[config.mk]
export PLATFORM = asap7
export DESIGN_NAME = key_bounce_gen
export DESIGN_NICKNAME = d
export VERILOG_FILES = /design/src/rtl/key_bounce_gen.sv
export SDC_FILE = /design/constraint.sdc
export NUM_CORES = 1
export LEC_CHECK = 0
export BUFFER_PORTS_ARGS = -buffer_cell BUFx3_ASAP7_75t_R
export CAP_MARGIN = 20
export CORE_MARGIN = 1
export CORE_UTILIZATION = 26
export CORNER = WC
export CTS_CLUSTER_DIAMETER = 30
export DETAILED_ROUTE_END_ITERATION = 7
export PLACE_DENSITY_LB_ADDON = 0.08
export SETUP_SLACK_MARGIN = 5.0
export SYNTH_ARGS = -nofsm -noshare
export SYNTH_HDL_FRONTEND = slang
export SYNTH_SLANG_ARGS = --single-unit
export TNS_END_PERCENT = 100
[constraint.sdc]
# times in ps, capacitances in fF
create_clock -name clk -period 1505 [get_ports clk]
set_input_delay 75.25 -clock clk [delete_from_list [all_inputs] [get_ports clk]]
set_output_delay 75.25 -clock clk [all_outputs]
set_load 1 [all_outputs]
[src/rtl/key_bounce_gen.sv]
// Mechanical key bounce generator: drives active-low key lines through a bounced
// press, a steady hold, and a bounced release, with segment lengths from an LFSR.
module key_bounce_gen #(
  parameter int unsigned KEY_W      = 3,
  parameter int unsigned BOUNCE_CNT = 4,
  parameter int unsigned BOUNCE_LOG = 4,
  parameter int unsigned HOLD_TIME  = 2_000_000
) (
  input  logic             clk,
  input  logic             rst,
  input  logic             start,
  input  logic             abort,
  input  logic [KEY_W-1:0] key_mask,
  output logic [KEY_W-1:0] key_out,
  output logic             busy,
  output logic             done
);

  localparam int unsigned SEG_N     = 2 * BOUNCE_CNT;
  localparam int unsigned SEG_W     = (SEG_N == 0) ? 1 : $clog2(SEG_N + 1);
  localparam int unsigned SEG_MAX   = 1 << BOUNCE_LOG;
  localparam int unsigned CNT_MAX   = (HOLD_TIME > SEG_MAX) ? HOLD_TIME : SEG_MAX;
  localparam int unsigned CNT_W     = $clog2(CNT_MAX + 1);
  localparam logic [15:0] LFSR_SEED = 16'hACE1;

  typedef enum logic [2:0] {
    IDLE,
    PRESS_BOUNCE,
    HOLD,
    RELEASE_BOUNCE,
    FINISH
  } state_t;

  state_t           state_q, state_d;
  logic [SEG_W-1:0] seg_q, seg_d, seg_inc;
  logic [CNT_W-1:0] cnt_q, cnt_d, cnt_run, seg_len;
  logic             first_q, first_d;
  logic [KEY_W-1:0] mask_q, mask_d;
  logic [KEY_W-1:0] key_d;
  logic             busy_d, done_d, low_d, seg_end;
  logic [15:0]      lfsr_q;
  logic             lfsr_fb;

  // Taps for x^16+x^14+x^13+x^11+1 in right-shift form
  assign lfsr_fb = lfsr_q[0] ^ lfsr_q[2] ^ lfsr_q[3] ^ lfsr_q[5];

  // Next state plus the registered output values for the following cycle
  always_comb begin
    state_d = state_q;
    seg_d   = seg_q;
    cnt_d   = cnt_q;
    first_d = first_q;
    mask_d  = mask_q;
    done_d  = 1'b0;
    busy_d  = 1'b0;
    low_d   = 1'b0;
    seg_len = CNT_W'(lfsr_q[BOUNCE_LOG-1:0]);
    seg_end = first_q ? (seg_len == '0) : (cnt_q == '0);
    cnt_run = first_q ? (seg_len - CNT_W'(1)) : (cnt_q - CNT_W'(1));
    seg_inc = seg_q + SEG_W'(1);

    case (state_q)
      IDLE: begin
        if (!abort && start) begin
          if (key_mask != '0) begin
            mask_d  = key_mask;
            seg_d   = '0;
            first_d = 1'b1;
            cnt_d   = CNT_W'(HOLD_TIME - 1);
            state_d = (SEG_N == 0) ? HOLD : PRESS_BOUNCE;
          end else begin
            done_d = 1'b1;
          end
        end
      end
      PRESS_BOUNCE: begin
        if (abort) begin
          state_d = IDLE;
        end else if (seg_end) begin
          first_d = 1'b1;
          if (seg_inc == SEG_W'(SEG_N)) begin
            state_d = HOLD;
            cnt_d   = CNT_W'(HOLD_TIME - 1);
          end else begin
            seg_d = seg_inc;
          end
        end else begin
          first_d = 1'b0;
          cnt_d   = cnt_run;
        end
      end
      HOLD: begin
        if (abort) begin
          state_d = IDLE;
        end else if (cnt_q == '0) begin
          state_d = RELEASE_BOUNCE;
          seg_d   = '0;
          first_d = 1'b1;
        end else begin
          cnt_d = cnt_q - CNT_W'(1);
        end
      end
      RELEASE_BOUNCE: begin
        // seg_q == SEG_N is the final released cycle before FINISH
        if (abort) begin
          state_d = IDLE;
        end else if (seg_q == SEG_W'(SEG_N)) begin
          state_d = FINISH;
          done_d  = 1'b1;
        end else if (seg_end) begin
          seg_d   = seg_inc;
          first_d = 1'b1;
        end else begin
          first_d = 1'b0;
          cnt_d   = cnt_run;
        end
      end
      FINISH: begin
        state_d = IDLE;
      end
      default: begin
        state_d = IDLE;
      end
    endcase

    // Even press segments and odd release segments hold the lines low
    case (state_d)
      PRESS_BOUNCE: begin
        busy_d = 1'b1;
        low_d  = ~seg_d[0];
      end
      HOLD: begin
        busy_d = 1'b1;
        low_d  = 1'b1;
      end
      RELEASE_BOUNCE: begin
        busy_d = 1'b1;
        low_d  = seg_d[0];
      end
      default: begin
        busy_d = 1'b0;
        low_d  = 1'b0;
      end
    endcase

    key_d = ~(mask_d & {KEY_W{low_d}});
  end

  always_ff @(posedge clk) begin
    if (rst) begin
      state_q <= IDLE;
      seg_q   <= '0;
      cnt_q   <= '0;
      first_q <= 1'b0;
      mask_q  <= '0;
      lfsr_q  <= LFSR_SEED;
      key_out <= '1;
      busy    <= 1'b0;
      done    <= 1'b0;
    end else begin
      state_q <= state_d;
      seg_q   <= seg_d;
      cnt_q   <= cnt_d;
      first_q <= first_d;
      mask_q  <= mask_d;
      lfsr_q  <= {lfsr_fb, lfsr_q[15:1]};
      key_out <= key_d;
      busy    <= busy_d;
      done    <= done_d;
    end
  end

endmodule

[asap7_excerpts/config.mk]
# From asap7/config.mk (excerpt)
# The design's config.mk overrides what is set with ?=.
export DONT_USE_CELLS          = *x1p*_ASAP7* *xp*_ASAP7*
export DONT_USE_CELLS          += SDF* ICG*
export IO_PLACER_H             ?= M4
export IO_PLACER_V             ?= M5
export MIN_ROUTING_LAYER       ?= M2
export MIN_CLK_ROUTING_LAYER   ?= M4
export MAX_ROUTING_LAYER       ?= M7
[asap7_excerpts/tech.lef]
# From asap7/lef/asap7_tech_1x_201209.lef (excerpt)
LAYER M2
  TYPE ROUTING ;
  DIRECTION HORIZONTAL ;
  WIDTH 0.018 ;
  PITCH 0.045 0.036 ;
END M2
LAYER M3
  TYPE ROUTING ;
  DIRECTION VERTICAL ;
  PITCH 0.036 ;
  WIDTH 0.018 ;
END M3
LAYER M4
  TYPE ROUTING ;
  DIRECTION HORIZONTAL ;
  PITCH 0.048 ;
  WIDTH 0.024 ;
END M4
LAYER M5
  TYPE ROUTING ;
  DIRECTION VERTICAL ;
  PITCH 0.048 ;
  WIDTH 0.024 ;
END M5
LAYER M6
  TYPE ROUTING ;
  DIRECTION HORIZONTAL ;
  PITCH 0.064 ;
  WIDTH 0.032 ;
END M6
LAYER M7
  TYPE ROUTING ;
  DIRECTION VERTICAL ;
  PITCH 0.064 ;
  WIDTH 0.032 ;
  TYPE ROUTING ;
  DIRECTION VERTICAL ;
END M7
# From asap7/lef/asap7sc7p5t_28_R_1x_220121a.lef (excerpt)
SITE asap7sc7p5t
  CLASS CORE ;
  SIZE 0.054 BY 0.270 ;
END asap7sc7p5t
[asap7_excerpts/setRC.tcl]
# From asap7/setRC.tcl (excerpt)
# Resistance in kohm and capacitance in fF, per um of wire. Final timing uses extracted values instead.
set_layer_rc -layer M2 -resistance 4.62311E-02 -capacitance 1.84542E-01
set_layer_rc -layer M3 -resistance 3.63251E-02 -capacitance 1.53955E-01
set_layer_rc -layer M4 -resistance 2.03083E-02 -capacitance 1.89434E-01
set_layer_rc -layer M5 -resistance 1.93005E-02 -capacitance 1.71593E-01
set_layer_rc -layer M6 -resistance 1.18619E-02 -capacitance 1.76146E-01
set_layer_rc -layer M7 -resistance 1.25311E-02 -capacitance 1.47030E-01
set_wire_rc -signal -resistance 3.23151E-02 -capacitance 1.73323E-01
set_wire_rc -clock -resistance 5.13971E-02 -capacitance 1.44549E-01
[asap7_excerpts/cells.lib]
/* Parts of the Liberty data used for synthesis and timing (excerpt, values as in the source).
   Cells: for some kinds of gate, the type with the most total area after synthesis of the first
   run. Some cells of the worst setup path after layout of the first run are included. Some of that
   path's arcs have their delay table, in full. Where several tables fit an arc's edges, the slowest
   sets its delay; tables that set no delay on this path are left out. Units and nominal conditions,
   the same in each file, are given once. Everything else is left out. */
/* asap7/lib/NLDM/asap7sc7p5t_AO_RVT_SS_nldm_211120.lib.gz */
library (asap7sc7p5t_AO_RVT_SS_nldm_211120) {
  delay_model : table_lookup;
  capacitive_load_unit (1,ff);
  leakage_power_unit : "1pW";
  time_unit : "1ps";
  voltage_unit : "1V";
  nom_temperature : 100;
  nom_voltage : 0.63;
  operating_conditions (PVT_0P63V_100C) {
    process : 1;
    temperature : 100;
    voltage : 0.63;
  }
  lu_table_template (delay_template_7x7_x1) {
    variable_1 : input_net_transition;
    variable_2 : total_output_net_capacitance;
  }
  cell (AO21x1_ASAP7_75t_R) {
    area : 0.08748;
    leakage_power () {
      value : 1595.57;
    }
    pin (Y) {
      direction : output;
      function : "(A1 * A2) + (B)";
    }
    pin (A1) {
      direction : input;
      capacitance : 0.514506;
    }
    pin (A2) {
      direction : input;
      capacitance : 0.528252;
    }
    pin (B) {
      direction : input;
      capacitance : 0.529141;
    }
  }
  cell (AOI221x1_ASAP7_75t_R) {
    area : 0.20412;
    pin (Y) {
      direction : output;
      function : "(!A1 * !B1 * !C) + (!A1 * !B2 * !C) + (!A2 * !B1 * !C) + (!A2 * !B2 * !C)";
      timing () {
        related_pin : "C";
        timing_sense : negative_unate;
        timing_type : combinational;
        when : "(A1 * !A2 * B1 * !B2)";
        cell_fall (delay_template_7x7_x1) {
          index_1 ("5, 10, 20, 40, 80, 160, 320");
          index_2 ("0.72, 1.44, 2.88, 5.76, 11.52, 23.04, 46.08");
          values ( \
            "14.0756, 19.6584, 30.4986, 51.682, 93.4774, 176.936, 343.834", \
            "15.7818, 21.3595, 32.457, 53.5841, 95.4627, 178.984, 345.883", \
            "19.4032, 25.0119, 36.0169, 57.2206, 99.1051, 182.468, 349.323", \
            "26.1173, 32.4165, 43.456, 64.6837, 106.622, 189.856, 356.745", \
            "35.86, 44.6234, 58.412, 80.2954, 121.84, 204.679, 371.734", \
            "50.3374, 62.2306, 80.8889, 109.232, 152.901, 235.377, 401.574", \
            "72.1395, 87.9951, 113.037, 152.39, 210.845, 298.004, 463.691" \
          );
        }
      }
    }
    pin (A1) {
      direction : input;
      capacitance : 0.820883;
    }
    pin (A2) {
      direction : input;
      capacitance : 0.775728;
    }
    pin (B1) {
      direction : input;
      capacitance : 0.822134;
    }
    pin (B2) {
      direction : input;
      capacitance : 0.782233;
    }
    pin (C) {
      direction : input;
      capacitance : 0.816621;
    }
  }
}
/* asap7/lib/NLDM/asap7sc7p5t_SEQ_RVT_SS_nldm_220123.lib */
library (asap7sc7p5t_SEQ_RVT_SS_nldm_220123) {
  cell (DFFHQNx1_ASAP7_75t_R) {
    area : 0.2916;
    leakage_power () {
      value : 3148.24;
    }
    pin (QN) {
      direction : output;
      function : "IQN";
    }
    pin (CLK) {
      direction : input;
      capacitance : 0.446638;
    }
    pin (D) {
      direction : input;
      capacitance : 0.524726;
    }
    ff (IQN,IQNN) {
      clocked_on : "CLK";
      next_state : "!D";
    }
  }
}
/* asap7/lib/NLDM/asap7sc7p5t_SIMPLE_RVT_SS_nldm_211120.lib.gz */
library (asap7sc7p5t_SIMPLE_RVT_SS_nldm_211120) {
  lu_table_template (delay_template_7x7_x1) {
    variable_1 : input_net_transition;
    variable_2 : total_output_net_capacitance;
  }
  cell (AND2x2_ASAP7_75t_R) {
    area : 0.08748;
    pin (Y) {
      direction : output;
      function : "(A * B)";
      timing () {
        related_pin : "B";
        timing_sense : positive_unate;
        timing_type : combinational;
        cell_rise (delay_template_7x7_x1) {
          index_1 ("5, 10, 20, 40, 80, 160, 320");
          index_2 ("1.44, 2.88, 5.76, 11.52, 23.04, 46.08, 92.16");
          values ( \
            "27.9971, 33.6814, 43.6938, 62.556, 99.6417, 173.513, 321.044", \
            "29.6422, 35.3243, 45.3045, 64.2141, 101.282, 175.126, 322.664", \
            "32.8624, 38.5289, 48.544, 67.4141, 104.511, 178.392, 325.949", \
            "39.1545, 44.7979, 54.791, 73.6516, 110.788, 184.788, 332.309", \
            "48.3686, 54.1786, 64.3634, 83.3068, 120.4, 194.307, 341.884", \
            "61.0362, 67.081, 77.093, 96.362, 133.583, 207.427, 354.98", \
            "77.367, 84.0879, 94.6544, 113.627, 150.68, 225.064, 372.528" \
          );
        }
      }
    }
    pin (A) {
      direction : input;
      capacitance : 0.447496;
    }
    pin (B) {
      direction : input;
      capacitance : 0.490388;
    }
  }
  cell (NAND2x1_ASAP7_75t_R) {
    area : 0.08748;
    leakage_power () {
      value : 1019.9;
    }
    pin (Y) {
      direction : output;
      function : "(!A) + (!B)";
    }
    pin (A) {
      direction : input;
      capacitance : 0.924899;
    }
    pin (B) {
      direction : input;
      capacitance : 0.924444;
    }
  }
  cell (NOR2x1_ASAP7_75t_R) {
    area : 0.08748;
    leakage_power () {
      value : 1352.53;
    }
    pin (Y) {
      direction : output;
      function : "(!A * !B)";
    }
    pin (A) {
      direction : input;
      capacitance : 0.940205;
    }
    pin (B) {
      direction : input;
      capacitance : 0.955654;
    }
  }
}
* Use of the excerpt's cells after synthesis of the first run
** Instances and area
- DFFHQNx1 :: count 53, area 15.455 um^2
- AO21x1 :: count 38, area 3.324 um^2
- NAND2x1 :: count 33, area 2.887 um^2
- NOR2x1 :: count 28, area 2.449 um^2
- AND2x2 :: count 22, area 1.925 um^2
- AOI221x1 :: count 4, area 0.816 um^2
- types not in the excerpt (31) :: count 187, area 18.706 um^2
- total :: count 365, area 45.562 um^2

* Worst setup path after layout of the first run, arc by arc
Extracted parasitics: loads include the wires, and delays are computed at the effective capacitance, not at the whole load.
** Launch
- Path type :: register -> register
- Clock arrival at the launching flip-flop :: 88.1 ps
** Arc by arc
- DFFHQNx1 :: pins CLK -> QN, edge in and out rise -> rise, wire delay to the input 0.0 ps, input slew 45.4 ps, load 9.53 fF, arc delay 148.0 ps, output arrival 236.1 ps
- AND5x1 :: pins C -> Y, edge in and out rise -> rise, wire delay to the input 0.5 ps, input slew 155.0 ps, load 4.21 fF, arc delay 104.9 ps, output arrival 341.6 ps
- AND2x2 :: pins B -> Y, edge in and out rise -> rise, wire delay to the input 0.5 ps, input slew 76.9 ps, load 5.07 fF, arc delay 60.9 ps, output arrival 403.0 ps
- AOI221x1 :: pins C -> Y, edge in and out rise -> fall, wire delay to the input 0.6 ps, input slew 46.0 ps, load 4.29 fF, arc delay 56.0 ps, output arrival 459.6 ps
- AOI21x1 :: pins A2 -> Y, edge in and out fall -> rise, wire delay to the input 0.4 ps, input slew 104.1 ps, load 14.69 fF, arc delay 127.8 ps, output arrival 587.7 ps
- OA21x2 :: pins B -> Y, edge in and out rise -> rise, wire delay to the input 1.2 ps, input slew 229.4 ps, load 0.61 fF, arc delay 64.3 ps, output arrival 653.2 ps
- OA21x2 :: pins A1 -> Y, edge in and out rise -> rise, wire delay to the input 0.0 ps, input slew 19.4 ps, load 0.68 fF, arc delay 31.9 ps, output arrival 685.2 ps
** At the end point
- Arrival :: 685.2 ps
- Data required time :: 1573.3 ps
- Setup slack :: 888.1 ps

==> qor.yml, run 1 <==
avgSynthCellArea_um2: 0.125
crit_buf_inv: 0
start_util_pct: 26.7
post_drt_wl_per_cell_um: 2.24
critical_path_arrival_ps: 685
maxSlewViolCount: 0
cp_slowest_cell: "DFFHQNx1"
drtIter0Drc: 46
p_leak_uw: 0.544
p_int_uw: 47.7
grt_pass1_vias: 2928
pwr-share-comb_pct: 23.2
critPathMaxStageDelay_ps: 148
worst_slew_pin_slew_ps: 229
relSlewSlack_pct: 28.3
grt_busiest_layer: "M2"
crit_chain: "AND5x1 > AND2x2 > AOI221x1 > AOI21x1 > OA21x2 > OA21x2"
clk_latency_ps: 88
final_util_pct: 28.0
ir_worst_vdd_uv: 348
fmax_mhz: 1620
layout_worst_path_cycle_share_pct: 41.0
cts_sinks: 53
post-route-min-period_ps: 617
postCtsSetupBuffers: 0
cts_buffers: 5
endpoint_kind: "register"
cts_max_path_buffers: 2
io_buffers: 11
path_class: "reg2reg"
track_usage_pct: 5.51
synth_seq_area_share_pct: 33.9
rsz0062_at_grt: "no"
skew_ps: 5.50
cpLargestDelayFamily: "compound AO/OA/AOI/OAI gates"
clk_pin_slew_ps: 45
ys_warn_count: 1
cp_common_cell: "OA21x2"
diodes: 0
drc: 0
crit_fanout: 19
cts_resized: 0
regArea_um2: 15.5
wl_um: 1010
hold_path.class: "in2reg"
pwr-share-clk_pct: 23.9
hpwl_um: 696
die_height_um: 15.2
maxCapViolations: 0
first_pass_iters: 3
grt_overflow: 0
cp-start-kind: "register"
via_count: 3172
ys_types: 37
multi_input_comb_area_um2: 26.5
hold_buffers: 0
crit_required_ps: 1573
pwr-share-seq_pct: 52.9
fp.dieW_um: 15.2
outcome: "finished clean"
final_common_cell: "DFFHQNx1"
rows: 48
swShare_pct: 30.3
fin_setup_tns_ps: 0
grt.m3_usage_pct: 11.5
netlist_instances: 365
grt_use_m2_pct: 12.4
core_um2: 171
dp_slack_ps: 885
final_cell_mix: "DFFHQNx1, AO21x1, NAND2x1, NOR2x1, INVx1"
cts_tree: "done"
io_pins: 12
p_per_area_nw_per_um2: 1450
final_hold_viol_count: 0
nNetsFinal: 362
clockRootBuffer: "BUFx4"
nFillCells: 775
setup_ws_ps: 888
drive_gt1_share_pct: 22.3
htree_levels: 2
use_m4_pct: 1.56
p_sw_uw: 20.9
die_area_um2: 232
grt_max_degree: 28
gp_routability_congestion: 0.538
grt_pass1_wl_um: 1580
area_growth_pct: 4.90
netlist_area_um2: 45.6
place_area_um2: 47.1
finish.instance_area_um2: 47.8
syn_nets: 372
finalSetupViolCount: 0
ys_seq_elements: 53
viasPerCell: 7.03
antenna_left: 0
whs_ps: 27.6
[kinds of logic (layout without fill, tap and decap cells)]
family | after synthesis | after routing | synth area share, %
buf+inv | 57 | 47 | 7.84
flops | 53 | 53 | 33.9
xor+xnor | 11 | 11 | 3.87
compound gates | 90 | 90 | 22.5
simple gates | 154 | 154 | 31.9
[worst paths after layout]
path / start / end / slack (ps) / cells past startpoint
worst max-delay path: state_q[2] / cnt_q[17] / 888 / 6
worst min-delay path: abort / state_q[2] / 28 / 3
worst max register to register: state_q[2] / cnt_q[17] / 888 / 6
worst min register to register: lfsr_q[7] / lfsr_q[6] / 65 / 1
[synthesized netlist by cell type, drive strengths merged]
cell    count  area [µm²]
OR5         1       0.117
INV        27        1.20
AND3       24        2.22
AND5        8        1.11
NOR2       28        2.45
NOR3        1       0.160
XNOR2       7        1.12
OAI21       2       0.233
BUF        30        2.38
AOI21       6       0.700
NAND2      33        2.89
AO22        1       0.131
OAI22       2       0.292
XOR2        4       0.642
OR4         5       0.510
OR3        12        1.05
DFFHQN     53        15.5
AND2       22        1.92
AOI221      4       0.816
OR2         4       0.350
AO32       12        1.40
OA21        8       0.816
NAND3       2       0.321
AO221       2       0.292
OA211       7       0.816
AOI211      4       0.700
AO21       39        3.43
AOI22       1       0.146
AND4       14        1.44
OA221       2       0.467
[through the flow]
| stage | total power, µW | std cells |
|---|---|---|
| floorplan | 52.4 | 365 |
| global placement | 54.2 | 444 |
| detailed placement | 54.0 | 444 |
| CTS | 70.2 | 451 |
| global route | 72.0 | 451 |
| finish | 69.2 | 451 |
[power groups by stage]
stage	combinational (µW)	clock, µW	sequential [µW]
after floorplan	14.8	0	37.7
after global placement	16.2	0	38.0
after detailed placement	16.0	0	38.0
after CTS	16.1	17.4	36.6
after global routing	17.0	18.3	36.8
final	16.0	16.6	36.6
[area by class of cell]
type                       instances  area share (%)
tap                               96            5.86
clock buffer                       5            1.07
inverter                          27            2.50
clock inverter                     2           0.397
timing repair buffer              13            2.32
sequential                        53            32.3
multi-input combinational        255            55.5
[metal layers]
layer	vias to the layer above	wire, µm
M7	-	0
M6	0	0
M3	111	521
M4	16	57
M2	1780	415
M1	1265	-
M5	0	16
[tightest hold or removal path, delay by kind of cell]
kind	cells	cell delay, ps
simple gates	2	43
buf+inv	1	24
[sequential cells by signal (all words and copies together) (netlist names)]
| register | flops |
|---|---|
| state_q | 3 |
| done | 1 |
| cnt_q | 21 |
| key_out | 3 |
| busy | 1 |
| lfsr_q | 16 |
| seg_q | 4 |
| first_q | 1 |
| mask_q | 3 |
Note: power is estimated with default switching activity, not from simulation.
==> inputs of run 2 (changes only) <==
--- a/config.mk
+++ b/config.mk
@@ -5,6 +5,7 @@
 export SDC_FILE = /design/constraint.sdc
 export NUM_CORES = 1
 export LEC_CHECK = 0
+export ABC_AREA = 1
 export BUFFER_PORTS_ARGS = -buffer_cell BUFx3_ASAP7_75t_R
 export CAP_MARGIN = 20
 export CORE_MARGIN = 1
==> constraint.sdc (replaced) <==
# times in ps, capacitances in fF
create_clock -name clk -period 545 [get_ports clk]
set_input_delay 27.25 -clock clk [delete_from_list [all_inputs] [get_ports clk]]
set_output_delay 27.25 -clock clk [all_outputs]
set_load 1 [all_outputs]
==> qor.yml, run 2 <==
clk_latency_ps: 91  # was 88 ps
pwr-share-clk_pct: 25.7  # was 23.9%
ys_seq_elements: 53  # unchanged
p_int_uw: 137  # was 47.7 µW
critical_path_arrival_ps: 591  # was 685 ps
netlist_instances: 354  # was 365
netlist_area_um2: 44.3  # was 45.6 µm²
largest_reg_flops: 21  # unchanged
avgSynthCellArea_um2: 0.125  # about the same
cts_max_path_buffers: 2  # unchanged
cts_sinks: 53  # unchanged
p_leak_uw: 0.650  # was 0.544 µW
ys_types: 29  # was 37
outcome: "finished clean"  # unchanged
first_pass_iters: 4  # was 3
dp_slack_ps: 12.4  # was 885 ps
setup_ws_ps: 27.3  # was 888 ps
drive_gt1_share_pct: 34.9  # was 22.3%
cp_slowest_cell: "DFFHQNx1"  # unchanged
critPathMaxStageDelay_ps: 103  # was 148 ps
p_per_area_nw_per_um2: 3840  # was 1450 nW/µm²
largest-register: "cnt_q"  # unchanged
start_util_pct: 26.2  # was 26.7%
endpoint_kind: "register"  # unchanged
dr_wl_m4_um: 32  # was 57 µm
synth_top_area_cell: "DFFHQNx1"  # unchanged
crit_fanout: 18  # was 19
finish.instance_area_um2: 52.7  # was 47.8 µm²
skew_ps: 7.71  # was 5.50 ps
gp_routability_congestion: 0.518  # was 0.538
htree_levels: 2  # unchanged
place_area_um2: 50.2  # was 47.1 µm²
track_usage_pct: 5.04  # was 5.51%
ir_worst_vdd_uv: 1120  # was 348 µV
synth_seq_area_share_pct: 34.9  # was 33.9%
final_cell_mix: "BUFx2, DFFHQNx1, NOR2x1, INVx1, AOI21x1"  # was DFFHQNx1, AO21x1, NAND2x1, NOR2x1, INVx1
finalSetupViolCount: 0  # unchanged
cts_tree: "done"  # unchanged
pwr-share-comb_pct: 25.3  # was 23.2%
die_area_um2: 226  # was 232 µm²
cts_buffers: 5  # unchanged
die_height_um: 15.0  # was 15.2 µm
clockRootBuffer: "BUFx4"  # unchanged
cp_common_cell: "AOI21x1"  # was OA21x2
worst_slew_pin_slew_ps: 232  # was 229 ps
syn_nets: 361  # was 372
p_sw_uw: 64.2  # was 20.9 µW
grt_pass1_wl_um: 1430  # was 1580 µm
nFillCells: 852  # was 775
regArea_um2: 15.5  # unchanged
m3_length_um: 395  # was 521 µm
synth_top_area_share_pct: 34.9  # was 33.9%
multi_input_comb_area_um2: 26.2  # was 26.5 µm²
cp-start-kind: "register"  # unchanged
antenna_left: 0  # unchanged
swShare_pct: 31.8  # was 30.3%
top_regs: "cnt_q (21), lfsr_q (16), seg_q (4)"  # unchanged
pwr-share-seq_pct: 49.0  # was 52.9%
final_common_cell: "BUFx2"  # was DFFHQNx1
fin_cells: 517  # was 451
rsz0062_at_grt: "yes"  # was no
maxCapViolations: 0  # unchanged
area_growth_pct: 19.0  # was 4.90%
hold_path.class: "in2reg"  # unchanged
viasPerCell: 5.88  # was 7.03
post_drt_wl_per_cell_um: 1.71  # was 2.24 µm
drc: 0  # unchanged
maxSlewViolCount: 0  # unchanged
wl_um: 885  # was 1010 µm
synth_most_common_cell: "DFFHQNx1"  # unchanged
wl_m2_um: 440  # was 415 µm
io_buffers: 11  # unchanged
ys_async_sr_fraction_pct: 0  # unchanged
crit_required_ps: 618  # was 1573 ps
via_count: 3039  # was 3172
rows: 48  # unchanged
yosys-top-cells-count: "DFFHQNx1, NOR2x1, INVx1"  # was DFFHQNx1, AO21x1, NAND2x1
grt_pass1_vias: 2945  # was 2928
path_class: "reg2reg"  # unchanged
relSlewSlack_pct: 27.6  # was 28.3%
crit_chain: "NAND2x1 > NOR2x1 > NAND2x1 > NOR2x2 > NAND2x2 > AOI21x1 > AOI21x1 > AOI21x1 > NAND2x2 > NAND2x2 > BUFx5 > AOI21x1 > OA21x2"  # was AND5x1 > AND2x2 > AOI221x1 > AOI21x1 > OA21x2 > OA21x2
top_layer: "M5"  # unchanged
drtIter0Drc: 39  # was 46
clk_pin_slew_ps: 52  # was 45 ps
core_um2: 169  # was 171 µm²
post-route-min-period_ps: 518  # was 617 ps
finalPower_uw: 202  # was 69.2 µW
diodes: 0  # unchanged
fp.dieW_um: 15.0  # was 15.2 µm
io_pins: 12  # unchanged
synth.area.top_cells: "DFFHQNx1, AOI21x1, NOR2x1, OA21x2, NAND2x1"  # was DFFHQNx1, AO21x1, NAND2x1, NOR2x1, AND3x1
grt_overflow: 0  # unchanged
nNetsFinal: 427  # was 362
fmax_mhz: 1930  # was 1620 MHz
ys_warn_count: 1  # unchanged
dp_cells: 493  # was 444
layout_worst_path_cycle_share_pct: 95.0  # was 41.0%
grt_max_degree: 25  # was 28
synth_ff_type: "DFFHQNx1"  # unchanged
hpwl_um: 665  # was 696 µm
final_hold_viol_count: 0  # unchanged
run 2: area by class of cell:
cell class,count,share of cell area (%)
Sequential cell,53,29.3
Timing Repair Buffer,69,10.2
Clock inverter,3,1.47
Inverter,37,3.10
Tap cell,96,5.31
Multi-Input combinational cell,254,49.6
Clock buffer,5,0.968
run 2: final timing paths:
check | startpoint | endpoint | slack (ps) | cells past startpoint
max reg2reg | cnt_q[8] | cnt_q[20] | 27 | 13
min | abort | seg_q[1] | 5 | 4
max | cnt_q[8] | cnt_q[20] | 27 | 13
min reg2reg | lfsr_q[14] | lfsr_q[13] | 67 | 1
run 2: logic make-up after synthesis:
group	count (synthesis)	share of synthesized area (%)
and+or+nand+nor	135	28.1
AOI/OAI and AO/OA	108	26.8
DFF	53	34.9
buffers and inverters	47	6.13
xor gates and xnor gates	11	3.99
run 2: repair_timing:
action	in CTS	in global routing
hold endpoints to repair	18	0
pin swaps	0	3
resized for setup	0	2
setup buffers	1	5
endpoints found under the setup margin	2	27
hold buffers	10	0
run 2: power groups by stage:
| stage | registers [µW] | clock network (µW) | logic, µW |
|---|---|---|---|
| 3_3_place_gp | 103 | 0 | 50.2 |
| 2_1_floorplan | 105 | 0 | 39.6 |
| 4_1_cts | 99.1 | 54.2 | 51.5 |
| 3_5_place_dp | 103 | 0 | 50.1 |
| 5_1_grt | 99.4 | 57.2 | 54.3 |
| 6_report | 99.0 | 51.9 | 51.2 |
run 2: worst max-delay path: cells and delay by family, from the launching register on:
| kind | cells | cell delay, ps |
|---|---|---|
| buffers and inverters | 1 | 54 |
| and+or+nand+nor | 7 | 193 |
| AOI/OAI and AO/OA | 5 | 144 |
| DFF | 1 | 103 |
run 2: routing by layer:
metal  up-vias  global-route usage (%)
M2        1678                    12.8
M3          50                    8.94
M7           -                       0
M5           0                    1.49
M4          18                    1.44
M1        1293                       -
M6           0                       0
run 2: per-stage QoR:
stage               util (%)  hold WS, ps  TNS [ps]
detailed placement      29.7         68.1         0
global route            31.2         1.52         0
CTS                     31.0        0.421         0
global placement        29.7         69.6         0
finish                  31.2         4.76         0
floorplan                  -         46.4     -7.05
